## config.mk

```make
export PLATFORM = asap7
export DESIGN_NAME = counterdiv_prog
export DESIGN_NICKNAME = d
export VERILOG_FILES = /design/src/rtl/counterdiv_prog.sv
export SDC_FILE = /design/constraint.sdc
export NUM_CORES = 1
export LEC_CHECK = 0
export ABC_CLOCK_PERIOD_IN_PS = 396
export BUFFER_PORTS_ARGS = -buffer_cell BUFx2_ASAP7_75t_R
export CAP_MARGIN = 20
export CORE_ASPECT_RATIO = 0.8
export CORE_MARGIN = 2
export CORE_UTILIZATION = 51
export CORNER = TC
export DETAILED_ROUTE_END_ITERATION = 7
export GPL_TIMING_DRIVEN = 0
export HOLD_SLACK_MARGIN = 12.0
export PLACE_DENSITY = 0.83
export SYNTH_ARGS = -nofsm -noshare
export SYNTH_HDL_FRONTEND = slang
export SYNTH_SLANG_ARGS = --single-unit
```

## constraint.sdc

```tcl
# times in ps, capacitances in fF
create_clock -name clk -period 396 [get_ports clk]
set_clock_uncertainty 15 [all_clocks]
set_input_delay 79.2 -clock clk [delete_from_list [all_inputs] [get_ports clk]]
set_output_delay 79.2 -clock clk [all_outputs]
set_load 5 [all_outputs]
```

## src/rtl/counterdiv_prog.sv

```systemverilog
// counterdiv_prog: runtime-programmable tick generator and clock divider
// with periodic-pulse, square-wave and one-shot modes; all outputs registered.
module counterdiv_prog #(
    parameter int WIDTH       = 16,
    parameter int DEFAULT_DIV = 4
) (
    input  logic             clk,
    input  logic             reset,
    input  logic             en,
    input  logic             load,
    input  logic [WIDTH-1:0] div_in,
    input  logic [1:0]       mode_in,
    input  logic             start,
    output logic             tick,
    output logic             divclk,
    output logic             busy,
    output logic [WIDTH-1:0] count
);

    typedef enum logic [1:0] {
        MODE_PULSE   = 2'b00,
        MODE_SQUARE  = 2'b01,
        MODE_ONESHOT = 2'b10
    } mode_e;

    logic [WIDTH-1:0] r_div;
    mode_e            r_mode;
    logic [WIDTH-1:0] r_count;
    logic             r_tick;
    logic             r_divclk;
    logic             r_busy;

    logic [WIDTH-1:0] w_div_nxt;
    mode_e            w_mode_nxt;
    logic [WIDTH-1:0] w_count_nxt;
    logic             w_tick_nxt;
    logic             w_divclk_nxt;
    logic             w_busy_nxt;

    logic             w_last;
    logic             w_step;
    logic             w_wrap;
    logic             w_oneshot;

    assign w_oneshot = (r_mode == MODE_ONESHOT);
    assign w_last    = (r_count == r_div - WIDTH'(1));
    // An idle one-shot ignores en, so its counter stays parked at 0.
    assign w_step    = en && (!w_oneshot || r_busy);
    assign w_wrap    = w_step && w_last;

    always_comb begin
        w_div_nxt    = r_div;
        w_mode_nxt   = r_mode;
        w_count_nxt  = r_count;
        w_tick_nxt   = 1'b0;
        w_divclk_nxt = r_divclk;
        w_busy_nxt   = r_busy;
        if (load) begin
            w_div_nxt    = (div_in == '0) ? WIDTH'(1) : div_in;
            w_mode_nxt   = (mode_in == 2'b11) ? MODE_PULSE : mode_e'(mode_in);
            w_count_nxt  = '0;
            w_divclk_nxt = 1'b0;
            w_busy_nxt   = 1'b0;
        end else if (start && w_oneshot) begin
            // Restart beats a coincident wrap: no tick, stay busy.
            w_count_nxt = '0;
            w_busy_nxt  = 1'b1;
        end else if (w_wrap) begin
            w_count_nxt = '0;
            w_tick_nxt  = 1'b1;
            if (r_mode == MODE_SQUARE) w_divclk_nxt = ~r_divclk;
            if (w_oneshot)             w_busy_nxt   = 1'b0;
        end else if (w_step) begin
            w_count_nxt = r_count + WIDTH'(1);
        end
    end

    always_ff @(posedge clk) begin
        if (reset) begin
            r_div    <= WIDTH'(DEFAULT_DIV);
            r_mode   <= MODE_PULSE;
            r_count  <= '0;
            r_tick   <= 1'b0;
            r_divclk <= 1'b0;
            r_busy   <= 1'b0;
        end else begin
            r_div    <= w_div_nxt;
            r_mode   <= w_mode_nxt;
            r_count  <= w_count_nxt;
            r_tick   <= w_tick_nxt;
            r_divclk <= w_divclk_nxt;
            r_busy   <= w_busy_nxt;
        end
    end

    assign tick   = r_tick;
    assign divclk = r_divclk;
    assign busy   = r_busy;
    assign count  = r_count;

endmodule

```

== Yosys cells after proc, flatten, opt, wreduce, memory -nomap -nowiden ==
Index checks and enable logic that the tools add are counted.
Cells by class
  $add $sub $neg: 2
  equality and inequality tests: 4
  multiplexer cells: 6
  bitwise operators: 2
  reduce and logical (&&, ||, !) cells: 13
Operators by type and width (count)
  $add 16x1->16 const B: 1
  $eq 16x16->1: 1
  $logic_not 16->1: 1
  $mux 16: 1
  $sub 16x1->16 const B: 1
  $eq 2x2->1 const B: 2
  $mux 1: 4
  $reduce_bool 2->1: 2
  $reduce_or 4->1: 1
  $logic_and 1x1->1: 3
  $reduce_and 3->1: 1
  $reduce_or 3->1: 1
  $eq 2x1->1 const B: 1
  $mux 2: 1
  $not 1->1: 2
  $reduce_and 2->1: 1
  $reduce_or 2->1: 1
  $logic_not 1->1: 1
  $logic_or 1x1->1: 1
Word-level totals
  register bits after elaboration: 37
  input port bits: 23
  output and inout bits: 19
  logic and storage cells: 33

== Depth between registers and ports, before layout ==
Gate-level depths: netlist of run 1.
  depth in word-level cells: 7
  depth in mapped cells: 9

== Worst setup path before layout of run 1 ==
No wires, ideal clock.
  path type: reg-to-reg
  start: reg r_div[1]
  end: reg r_count[11] (netlist: count[11])
  library setup time: 5.3 ps
  data arrival time: 372.7 ps
  data required time: 375.7 ps
  path slack: 3.0 ps
  stages on the path, launching flop included: 9
  buffers on the path: 1
  clock period less this slack: 393.0 ps
  path through: DFFHQNx1 > AND5x2 > AND5x1 > XNOR2x2 > OR5x1 > OR4x1 > AND3x2 > BUFx4f > AND2x2
On the way
  longest elaborated chain between the ends: 4
Ends and longest elaborated chain
  start: declaration: RTL line 26  | logic [WIDTH-1:0] r_div;
  start signal: assignment: RTL line 80  | r_div <= WIDTH'(DEFAULT_DIV);
  start signal: assignment: RTL line 87  | r_div <= w_div_nxt;
  $sub 16x1->16: RTL line 46  | assign w_last = (r_count == r_div - WIDTH'(1));
  $eq 16x16->1: RTL line 46
  $logic_and 1x1->1: RTL line 49  | assign w_wrap = w_step && w_last;
  $reduce_or 4->1 (no source line)
  end signal: assignment: RTL line 89  | r_count <= w_count_nxt;
  end: declaration: RTL line 28  | logic [WIDTH-1:0] r_count;
Every way passes these cells.
A chain may end at the register's enable or synchronous reset.

== Worst setup path in the final report of run 1 ==
  start: reg r_div[3]
  end: reg r_count[8] (netlist: count[8])
The elaborated chain is that of the path after synthesis.

==> qor.yml, run 1 <==
die_w_um: 12.8
drt-m2-wl_um: 255
routed_via_density: 6.49
fin_crit_ps: 389
r2r_slack_ps: 7
numCtsBuffers: 5
layout-area-overhead-vs-synth_pct: 23.6
syn-instance-count: 240
cellPowerDensity_nw_per_um2: 6360
gp_congestion: 0.547
ys_warn_count: 1
finalNetCount: 331
fin_crit_sh: 0.982
ys_seq_area_frac: 0.344
cp-end-kind: "flop"
syn_area_per_cell_um2: 0.131
initial_utilization: 0.535
cp_max_fo: 10
synth_xor_area_frac: 0.153
diodes: 0
final_cell_mix: "BUFx2, DFFHQNx1, INVx1, XNOR2x2, NAND2x1"
synthSimpleGateAreaFrac: 0.297
slew_violations: 0
power_leakage_nw: 35.5
worstReg2RegEnd: "count[8]"
start_kind: "flop"
ant_nets: 0
io-pin-count: 42
crit_start: "r_div[3]"
ir_drop_mv: 2.90
h-tree-depth: 2
path_clk_slew_ps: 37
hold_slack_ps: 17.7
setup_viol: 0
die_y_um: 11.0
synthAdderAreaFrac: 0
gr-total-overflow: 0
crit_type: "flop to flop"
cap_violations: 0
reg2reg_depth: 9
final_common_cell: "BUFx2"
grt_pass1_vias: 2159
cp.arrival_ps: 425
die-area_um2: 141
grt_pass1_wl_um: 998
hold_buffers: 0
ys_ff_latch: 37
design.core.area_um2: 58.7
clockBufferDepth: 2
syn-num-nets: 263
hold_class: "input pin to flop"
drt-total-wl_um: 598
ys_types: 27
cts_tree: "done"
m3WireLength_um: 252
clock_latency_ps: 54
num_rows: 25
dr.pass1.iters: 4
r2r-start: "r_div[3]"
tightest_slew_ps: 55.8
drc: 0
endpoint: "count[8]"
cp.required_ps: 432
synth_compound_area_frac: 0.140
io_buffers: 41
route.m4.wl_um: 75
track_usage: 0.0524
status: "completed"
synth_comb_area_leader: "simple AND/OR/NAND/NOR gates"
finalHoldViolations: 0
cts.sinks: 37
hpwlAfterDp_um: 481
fmax_mhz: 2570
finalCoreUtilization: 0.661
mappedNetlistArea_um2: 31.4
wl_per_cell_um: 1.67
root_buffer: "BUFx2"
grt_max_degree: 13
relSlewSlack: 0.826
layout-drive-gt1-share: 0.479
first_iter_violations: 38
vias: 2329
[worst min-delay path by stage]
stage,startpoint,end,cells past startpoint
after floorplan,divclk,divclk,2
after global placement,divclk,divclk,2
after detailed placement,divclk,divclk,2
after CTS,reset,r_mode[0],2
after global routing,reset,r_mode[0],2
final,reset,r_mode[0],2
[worst max-delay path, cell delays in order (launching register included)]
cell	delay (ps)
DFFHQNx1	71
AND5x2	54
BUFx6f	24
NAND3x1	17
OR4x1	41
OA211x2	38
OR4x1	45
AND3x4	35
BUFx6f	22
AND2x2	21
[cell type report]
class / count / area (um^2)
fill: 302 / 19.9
multi-input combinational: 163 / 18.6
sequential: 37 / 10.8
timing repair buffer: 61 / 4.80
tap: 50 / 1.46
inverter: 31 / 1.36
clock buffer: 7 / 0.919
buffer: 9 / 0.729
clock inverter: 1 / 0.0729
[stage by stage]
step | instance area [um^2] | power [mW] | TNS [ps] | setup slack (ps) | instances
2_1_floorplan | 31.4 | 0.155 | 0 | 2.99 | 240
3_3_place_gp | 35.8 | 0.163 | -198 | -21.7 | 331
3_5_place_dp | 35.8 | 0.164 | -218 | -23.2 | 331
4_1_cts | 38.6 | 0.247 | 0 | 0.428 | 357
5_1_grt | 38.8 | 0.252 | -1.77 | -0.963 | 359
6_report | 38.8 | 0.246 | 0 | 7.15 | 359
[cells in the mapped netlist, drive strengths merged]
master	count	share of area
OR5	5	0.019
AND3	16	0.045
BUF	9	0.022
AO21	3	0.0084
OR2	6	0.017
NAND3	2	0.010
OR3	12	0.033
OR4	8	0.026
AOI21	2	0.0074
INV	31	0.043
NAND2	21	0.059
OAI21	9	0.033
XNOR2	25	0.13
AO221	2	0.0093
OA21	1	0.0033
XOR2	5	0.026
AO31	2	0.015
AND4	6	0.020
AND2	12	0.033
DFFHQN	37	0.34
AO22	1	0.0042
OA211	16	0.059
AND5	5	0.024
NOR2	4	0.011
[registers in the layout, summed over array words and instances (netlist names)]
| signal | flops |
|---|---|
| busy | 1 |
| count | 16 |
| r_mode | 2 |
| tick | 1 |
| divclk | 1 |
| r_div | 16 |
[routing by layer]
metal  vias up  part of all wire  track usage
M7           -                 0            0
M6           0                 0            0
M5           0             0.025       0.0110
M4          19              0.13       0.0306
M3         132              0.42       0.0913
M2        1216              0.43        0.123
M1         962                 -            -
[power breakdown]
| part | switching [mW] | internal (mW) |
|---|---|---|
| sequential | 0.00423 | 0.113 |
| combinational | 0.0195 | 0.0276 |
| clock | 0.0382 | 0.0434 |
[cells by family after synthesis]
kind of cell / count (synthesis)
buffers and inverters: 40
DFF: 37
and+or+nand+nor: 97
AOI/OAI and AO/OA: 36
xor gates and xnor gates: 30
[repair_timing]
| action | CTS | global route |
|---|---|---|
| cloned | 0 | 0 |
| pin swaps | 2 | 3 |
| gates resized for setup | 2 | 1 |
| setup buffers | 18 | 2 |
| endpoints found under the setup margin | 10 | 10 |
No activity file was read; power rests on OpenSTA's default activity.
==> run 2: changes to the inputs <==
--- a/config.mk
+++ b/config.mk
@@ -5,12 +5,13 @@
 export SDC_FILE = /design/constraint.sdc
 export NUM_CORES = 1
 export LEC_CHECK = 0
+export ABC_AREA = 1
 export ABC_CLOCK_PERIOD_IN_PS = 396
 export BUFFER_PORTS_ARGS = -buffer_cell BUFx2_ASAP7_75t_R
 export CAP_MARGIN = 20
 export CORE_ASPECT_RATIO = 0.8
 export CORE_MARGIN = 2
-export CORE_UTILIZATION = 51
+export CORE_UTILIZATION = 52
 export CORNER = TC
 export DETAILED_ROUTE_END_ITERATION = 7
 export GPL_TIMING_DRIVEN = 0
==> run 2 against run 1 <==
Effect of this change: clock power decreased by 31%; largest power group unchanged; worst hold slack improved by 2.5 ps; power decreased by 5.0%; via count increased by 14%.
==> qor.yml, run 2 <==
syn-num-nets: 315
synth_top_cell_by_area: "DFFHQNx1"
cellPowerDensity_nw_per_um2: 5210
fmax_mhz: 2600
first_iter_violations: 20
gr-total-overflow: 0
layout-drive-gt1-share: 0.374
synth_common_cells: "INVx1, DFFHQNx1, NOR2x1, NAND2x1, AOI21x1"
h-tree-depth: 2
yosysMostFrequentCell: "INVx1"
status: "completed"
path_clk_slew_ps: 33
ys_seq_area_frac: 0.291
final_area_um2: 44.9
seq_power_share: 0.504
gr-usage-m2: 0.127
finalNetCount: 389
cpMostUsedCell: "NAND2x2"
setup_viol: 0
ys_warn_count: 1
mappedNetlistArea_um2: 37.1
diodes: 0
routed_via_density: 6.33
cts.sinks: 37
synth_top_area_frac: 0.291
grt_busiest_layer: "M2"
die_w_um: 13.4
path_cells: "INVx2 > NOR2x2 > NAND2x2 > BUFx6f > NOR2x1 > NAND2x1 > NAND3x1 > NOR2x1 > NAND2x1 > NOR3x2 > NAND2x2 > NAND2x2 > BUFx12f > AOI21x1"
synth_comb_area_leader: "simple AND/OR/NAND/NOR gates"
clock_latency_ps: 54
io-pin-count: 42
wl_per_cell_um: 1.72
drt-total-wl_um: 723
dr.pass1.iters: 3
power_switching_mw: 0.0736
cp.arrival_ps: 411
power.internal_mw: 0.160
power_mw: 0.234
final_common_cell: "BUFx2"
hpwlAfterDp_um: 587
power_frac_comb: 0.255
synthSimpleGateAreaFrac: 0.371
crit_type: "flop to flop"
io_buffers: 41
cap_violations: 0
synthAdderAreaFrac: 0
numCtsBuffers: 5
cp_slowest_cell: "DFFHQNx2"
ys_types: 33
design.core.area_um2: 68.5
die_y_um: 11.6
fin_crit_sh: 0.970
synth_xor_area_frac: 0.0828
cp.required_ps: 423
hold_class: "input pin to flop"
num_rows: 27
power_leakage_nw: 39.7
synth.area.top_cells: "DFFHQNx1, NOR2x1, NAND2x1"
grt_pass1_vias: 2472
initial_utilization: 0.542
syn_area_per_cell_um2: 0.127
ys_ff_latch: 37
die-area_um2: 155
cts_tree: "done"
vias: 2659
fin_crit_ps: 384
root_buffer: "BUFx2"
swShare: 0.315
cp-end-kind: "flop"
use_m4: 0.0242
grt_use_m3: 0.108
finalHoldViolations: 0
grt_max_degree: 11
gp_congestion: 0.564
ant_nets: 0
slew_violations: 0
drc: 0
clockBufferDepth: 2
start_kind: "flop"
ir_drop_mv: 1.57
synthFlopType: "DFFHQNx1"
cp_max_fo: 10
relSlewSlack: 0.818
tightest_slew_ps: 58.4
layout-area-overhead-vs-synth_pct: 20.9
grt_pass1_wl_um: 1160
dpl-instance-area_um2: 41.7
ys_async_sr_fraction: 0
pwr-share-clk: 0.241
synth_compound_area_frac: 0.178
final_cell_mix: "BUFx2, INVx1, NOR2x1, DFFHQNx1, BUFx3"
syn-instance-count: 292
slowest_delay_ps: 76
track_usage: 0.0568
[run 2: changes by cell type after synthesis, sizes merged, moves of 10 or more]
cell	previous run	this run
AND3	16	2
AOI21	2	16
XOR2	5	15
AO22	1	14
NAND2	21	33
NAND3	2	13
NOR2	4	40
INV	31	50
OA211	16	0
NOR3	0	11
XNOR2	25	4
[run 2: area by class of cell]
class	count	area [um^2]
flip-flops and latches	37	10.9
plain buffers	6	0.642
fillers	358	23.6
inverters	50	2.25
clock buffers	7	0.554
multi-input cells	199	23.7
well taps	54	1.57
repair buffers	67	5.32
[run 2: worst paths after layout]
| kind | from | endpoint | slack, ps | cells past startpoint |
|---|---|---|---|---|
| worst max-delay path | r_div[2] | count[15] | 12 | 14 |
| worst min-delay path | reset | r_div[0] | 20 | 2 |
| worst max register to register | r_div[2] | count[15] | 12 | 14 |
| worst min register to register | r_mode[1] | busy | 50 | 2 |
[run 2: what timing repair did]
action	4_1_cts	5_1_grt
resized for setup	6	4
hold buffers	0	0
setup buffers	7	19
pin swaps	3	11
endpoints found under the setup margin	16	11
[run 2: critical path: cells and delay by family (launching register included)]
family / cells / cell delay, ps
and+or+nand+nor: 10 / 194
DFF: 1 / 76
buffers and inverters: 3 / 64
AOI/OAI and AO/OA: 1 / 15
[run 2: cell families (layout without fill, tap and decap cells)]
logic type / after synthesis / in the layout
buf+inv: 56 / 130
xor+xnor: 19 / 19
simple gates: 124 / 124
compound gates: 56 / 56
flops: 37 / 37
[run 2: power groups by stage]
stage / Sequential, mW / Combinational (mW) / Clock (mW)
3_3_place_gp: 0.123 / 0.0514 / 0
6_report: 0.118 / 0.0597 / 0.0563
5_1_grt: 0.118 / 0.0622 / 0.0591
2_1_floorplan: 0.122 / 0.0436 / 0
3_5_place_dp: 0.123 / 0.0520 / 0
4_1_cts: 0.118 / 0.0550 / 0.0555
[run 2: per-layer routing]
metal | routed length (um) | share of wire | vias to the layer above
M1 | - | - | 1086
M2 | 284 | 0.39 | 1431
M3 | 349 | 0.48 | 110
M4 | 60 | 0.083 | 32
M5 | 29 | 0.040 | 0
M6 | 0 | 0 | 0
M7 | 0 | 0 | -
[run 2: through the flow]
| stage | hold WS [ps] | setup slack, ps | util | cells | TNS (ps) |
|---|---|---|---|---|---|
| 2_1_floorplan | 49.3 | 6.43 | - | 292 | 0 |
| 6_report | 20.2 | 11.7 | 0.656 | 420 | 0 |
| 3_5_place_dp | 53.2 | -27.9 | 0.609 | 387 | -257 |
| 5_1_grt | 17.4 | -0.822 | 0.656 | 420 | -0.822 |
| 4_1_cts | 20.5 | 1.16 | 0.629 | 401 | 0 |
| 3_3_place_gp | 51.5 | -23.4 | 0.609 | 387 | -208 |
==> run 3: changes to the inputs <==
--- a/config.mk
+++ b/config.mk
@@ -9,9 +9,11 @@
 export ABC_CLOCK_PERIOD_IN_PS = 396
 export BUFFER_PORTS_ARGS = -buffer_cell BUFx2_ASAP7_75t_R
 export CAP_MARGIN = 20
+export CELL_PAD_IN_SITES_DETAIL_PLACEMENT = 1
+export CELL_PAD_IN_SITES_GLOBAL_PLACEMENT = 1
 export CORE_ASPECT_RATIO = 0.8
 export CORE_MARGIN = 2
-export CORE_UTILIZATION = 52
+export CORE_UTILIZATION = 41
 export CORNER = TC
 export DETAILED_ROUTE_END_ITERATION = 7
 export GPL_TIMING_DRIVEN = 0
==> run 3 against run 2 <==
Effect of this change: maximum frequency decreased by 0.27%; via count decreased by 1.8%; worst setup slack got worse by 1.0 ps; global-route usage decreased by 0.28 points; final area decreased by 0.23%; die area increased by 18%; critical path depth decreased by 2; clock-buffer cell count unchanged.
==> qor.yml, run 3 (same netlist as run 2, synthesis figures left out) <==
status: "completed"
cp.required_ps: 421
setup_viol: 0
track_usage: 0.0540
drc: 0
io_buffers: 41
cp_max_fo: 6
gp_congestion: 0.539
clockBufferDepth: 2
crit_type: "flop to flop"
ant_nets: 0
design.core.area_um2: 85.7
tightest_slew_ps: 55.6
grt_pass1_vias: 2612
grt_pass1_wl_um: 1280
io-pin-count: 42
routed_via_density: 6.19
dpl-instance-area_um2: 41.9
fin_crit_sh: 0.973
die_w_um: 14.6
ir_drop_mv: 1.67
drt-total-wl_um: 813
dr.pass1.iters: 3
layout-drive-gt1-share: 0.367
clock_latency_ps: 53
route.m4.wl_um: 61
numCtsBuffers: 5
cp.arrival_ps: 411
fin_crit_ps: 385
vias: 2611
fmax_mhz: 2590
power_leakage_nw: 39.1
use_m4: 0.0246
final_common_cell: "BUFx2"
final_area_um2: 44.8
grt_use_m3: 0.109
num_rows: 30
finalHoldViolations: 0
cp-end-kind: "flop"
hpwlAfterDp_um: 655
hold_buffers: 0
gr-total-overflow: 0
path_clk_slew_ps: 34
drt-m2-wl_um: 328
num-fill-cells: 616
cts.sinks: 37
wl_per_cell_um: 1.93
relSlewSlack: 0.826
hold_class: "input pin to flop"
first_iter_violations: 38
diodes: 0
cts_tree: "done"
layout-area-overhead-vs-synth_pct: 20.7
die-area_um2: 183
grt_max_degree: 11
cap_violations: 0
root_buffer: "BUFx2"
final_cell_mix: "BUFx2, INVx1, NOR2x1, DFFHQNx1, NAND2x1"
start_kind: "flop"
h-tree-depth: 2
initial_utilization: 0.433
gr-usage-m2: 0.116
m3WireLength_um: 394
finalNetCount: 385
grt_busiest_layer: "M2"
power_mw: 0.234
die_y_um: 12.5
slew_violations: 0
cellPowerDensity_nw_per_um2: 5230
[run 3: worst max-delay path, stage by stage (launching register included)]
cell and delay, ps:
DFFHQNx2 76, NAND2x2 25, NOR2x1 23, AND2x2 34
XOR2x2 37, XOR2x1 23, NOR2x1 14, NAND2x1 17
NOR2x2 19, NAND2x2 26, NAND2x2 20, BUFx6f 27
NOR2x1 12
[run 3: layout make-up]
type | instances | area [um^2] | area share
Clock buffer | 7 | 0.554 | 0.0124
Buffer | 6 | 0.642 | 0.0143
Inverter | 50 | 2.25 | 0.0501
Timing Repair Buffer | 63 | 5.09 | 0.114
Multi-Input combinational cell | 199 | 23.6 | 0.528
Sequential cell | 37 | 10.9 | 0.243
Tap cell | 60 | 1.75 | 0.0390
[run 3: where the power goes]
| group | total, mW | leakage (nW) | internal (mW) | switching [mW] |
|---|---|---|---|---|
| Combinational | 0.0600 | 30.1 | 0.0268 | 0.0332 |
| Clock | 0.0561 | 0.546 | 0.0200 | 0.0361 |
| Sequential | 0.118 | 8.52 | 0.114 | 0.00458 |
| Total | 0.234 | 39.1 | 0.160 | 0.0738 |
[run 3: path summary, 6_finish.rpt]
check	from	to	slack (ps)	depth (start not counted)
worst max-delay path	r_div[2]	count[4]	11	12
worst min-delay path	reset	r_div[0]	22	2
worst max register to register	r_div[2]	count[4]	11	12
worst min register to register	divclk	divclk	52	2
[run 3: per-stage QoR]
stage	setup slack, ps	utilization	instances	hold slack (ps)	setup TNS, ps
2_1_floorplan	6.43	-	292	49.3	0
3_3_place_gp	-26.4	0.488	393	51.5	-237
3_5_place_dp	-29.3	0.488	393	53.3	-283
4_1_cts	0.259	0.508	411	20.5	0
5_1_grt	-0.417	0.523	422	20.4	-0.719
6_report	10.6	0.523	422	21.9	0
[run 3: timing repair]
action	CTS	global route
endpoints found under the setup margin	16	12
gates cloned	0	1
pin swaps	4	8
resized for setup	5	7
setup buffers	11	10
[run 3: routing by layer]
layer  vias up  part of all wire
M4          33             0.075
M2        1406              0.40
M1        1078                 -
M7           -                 0
M5           0             0.034
M3          94              0.48
M6           0                 0
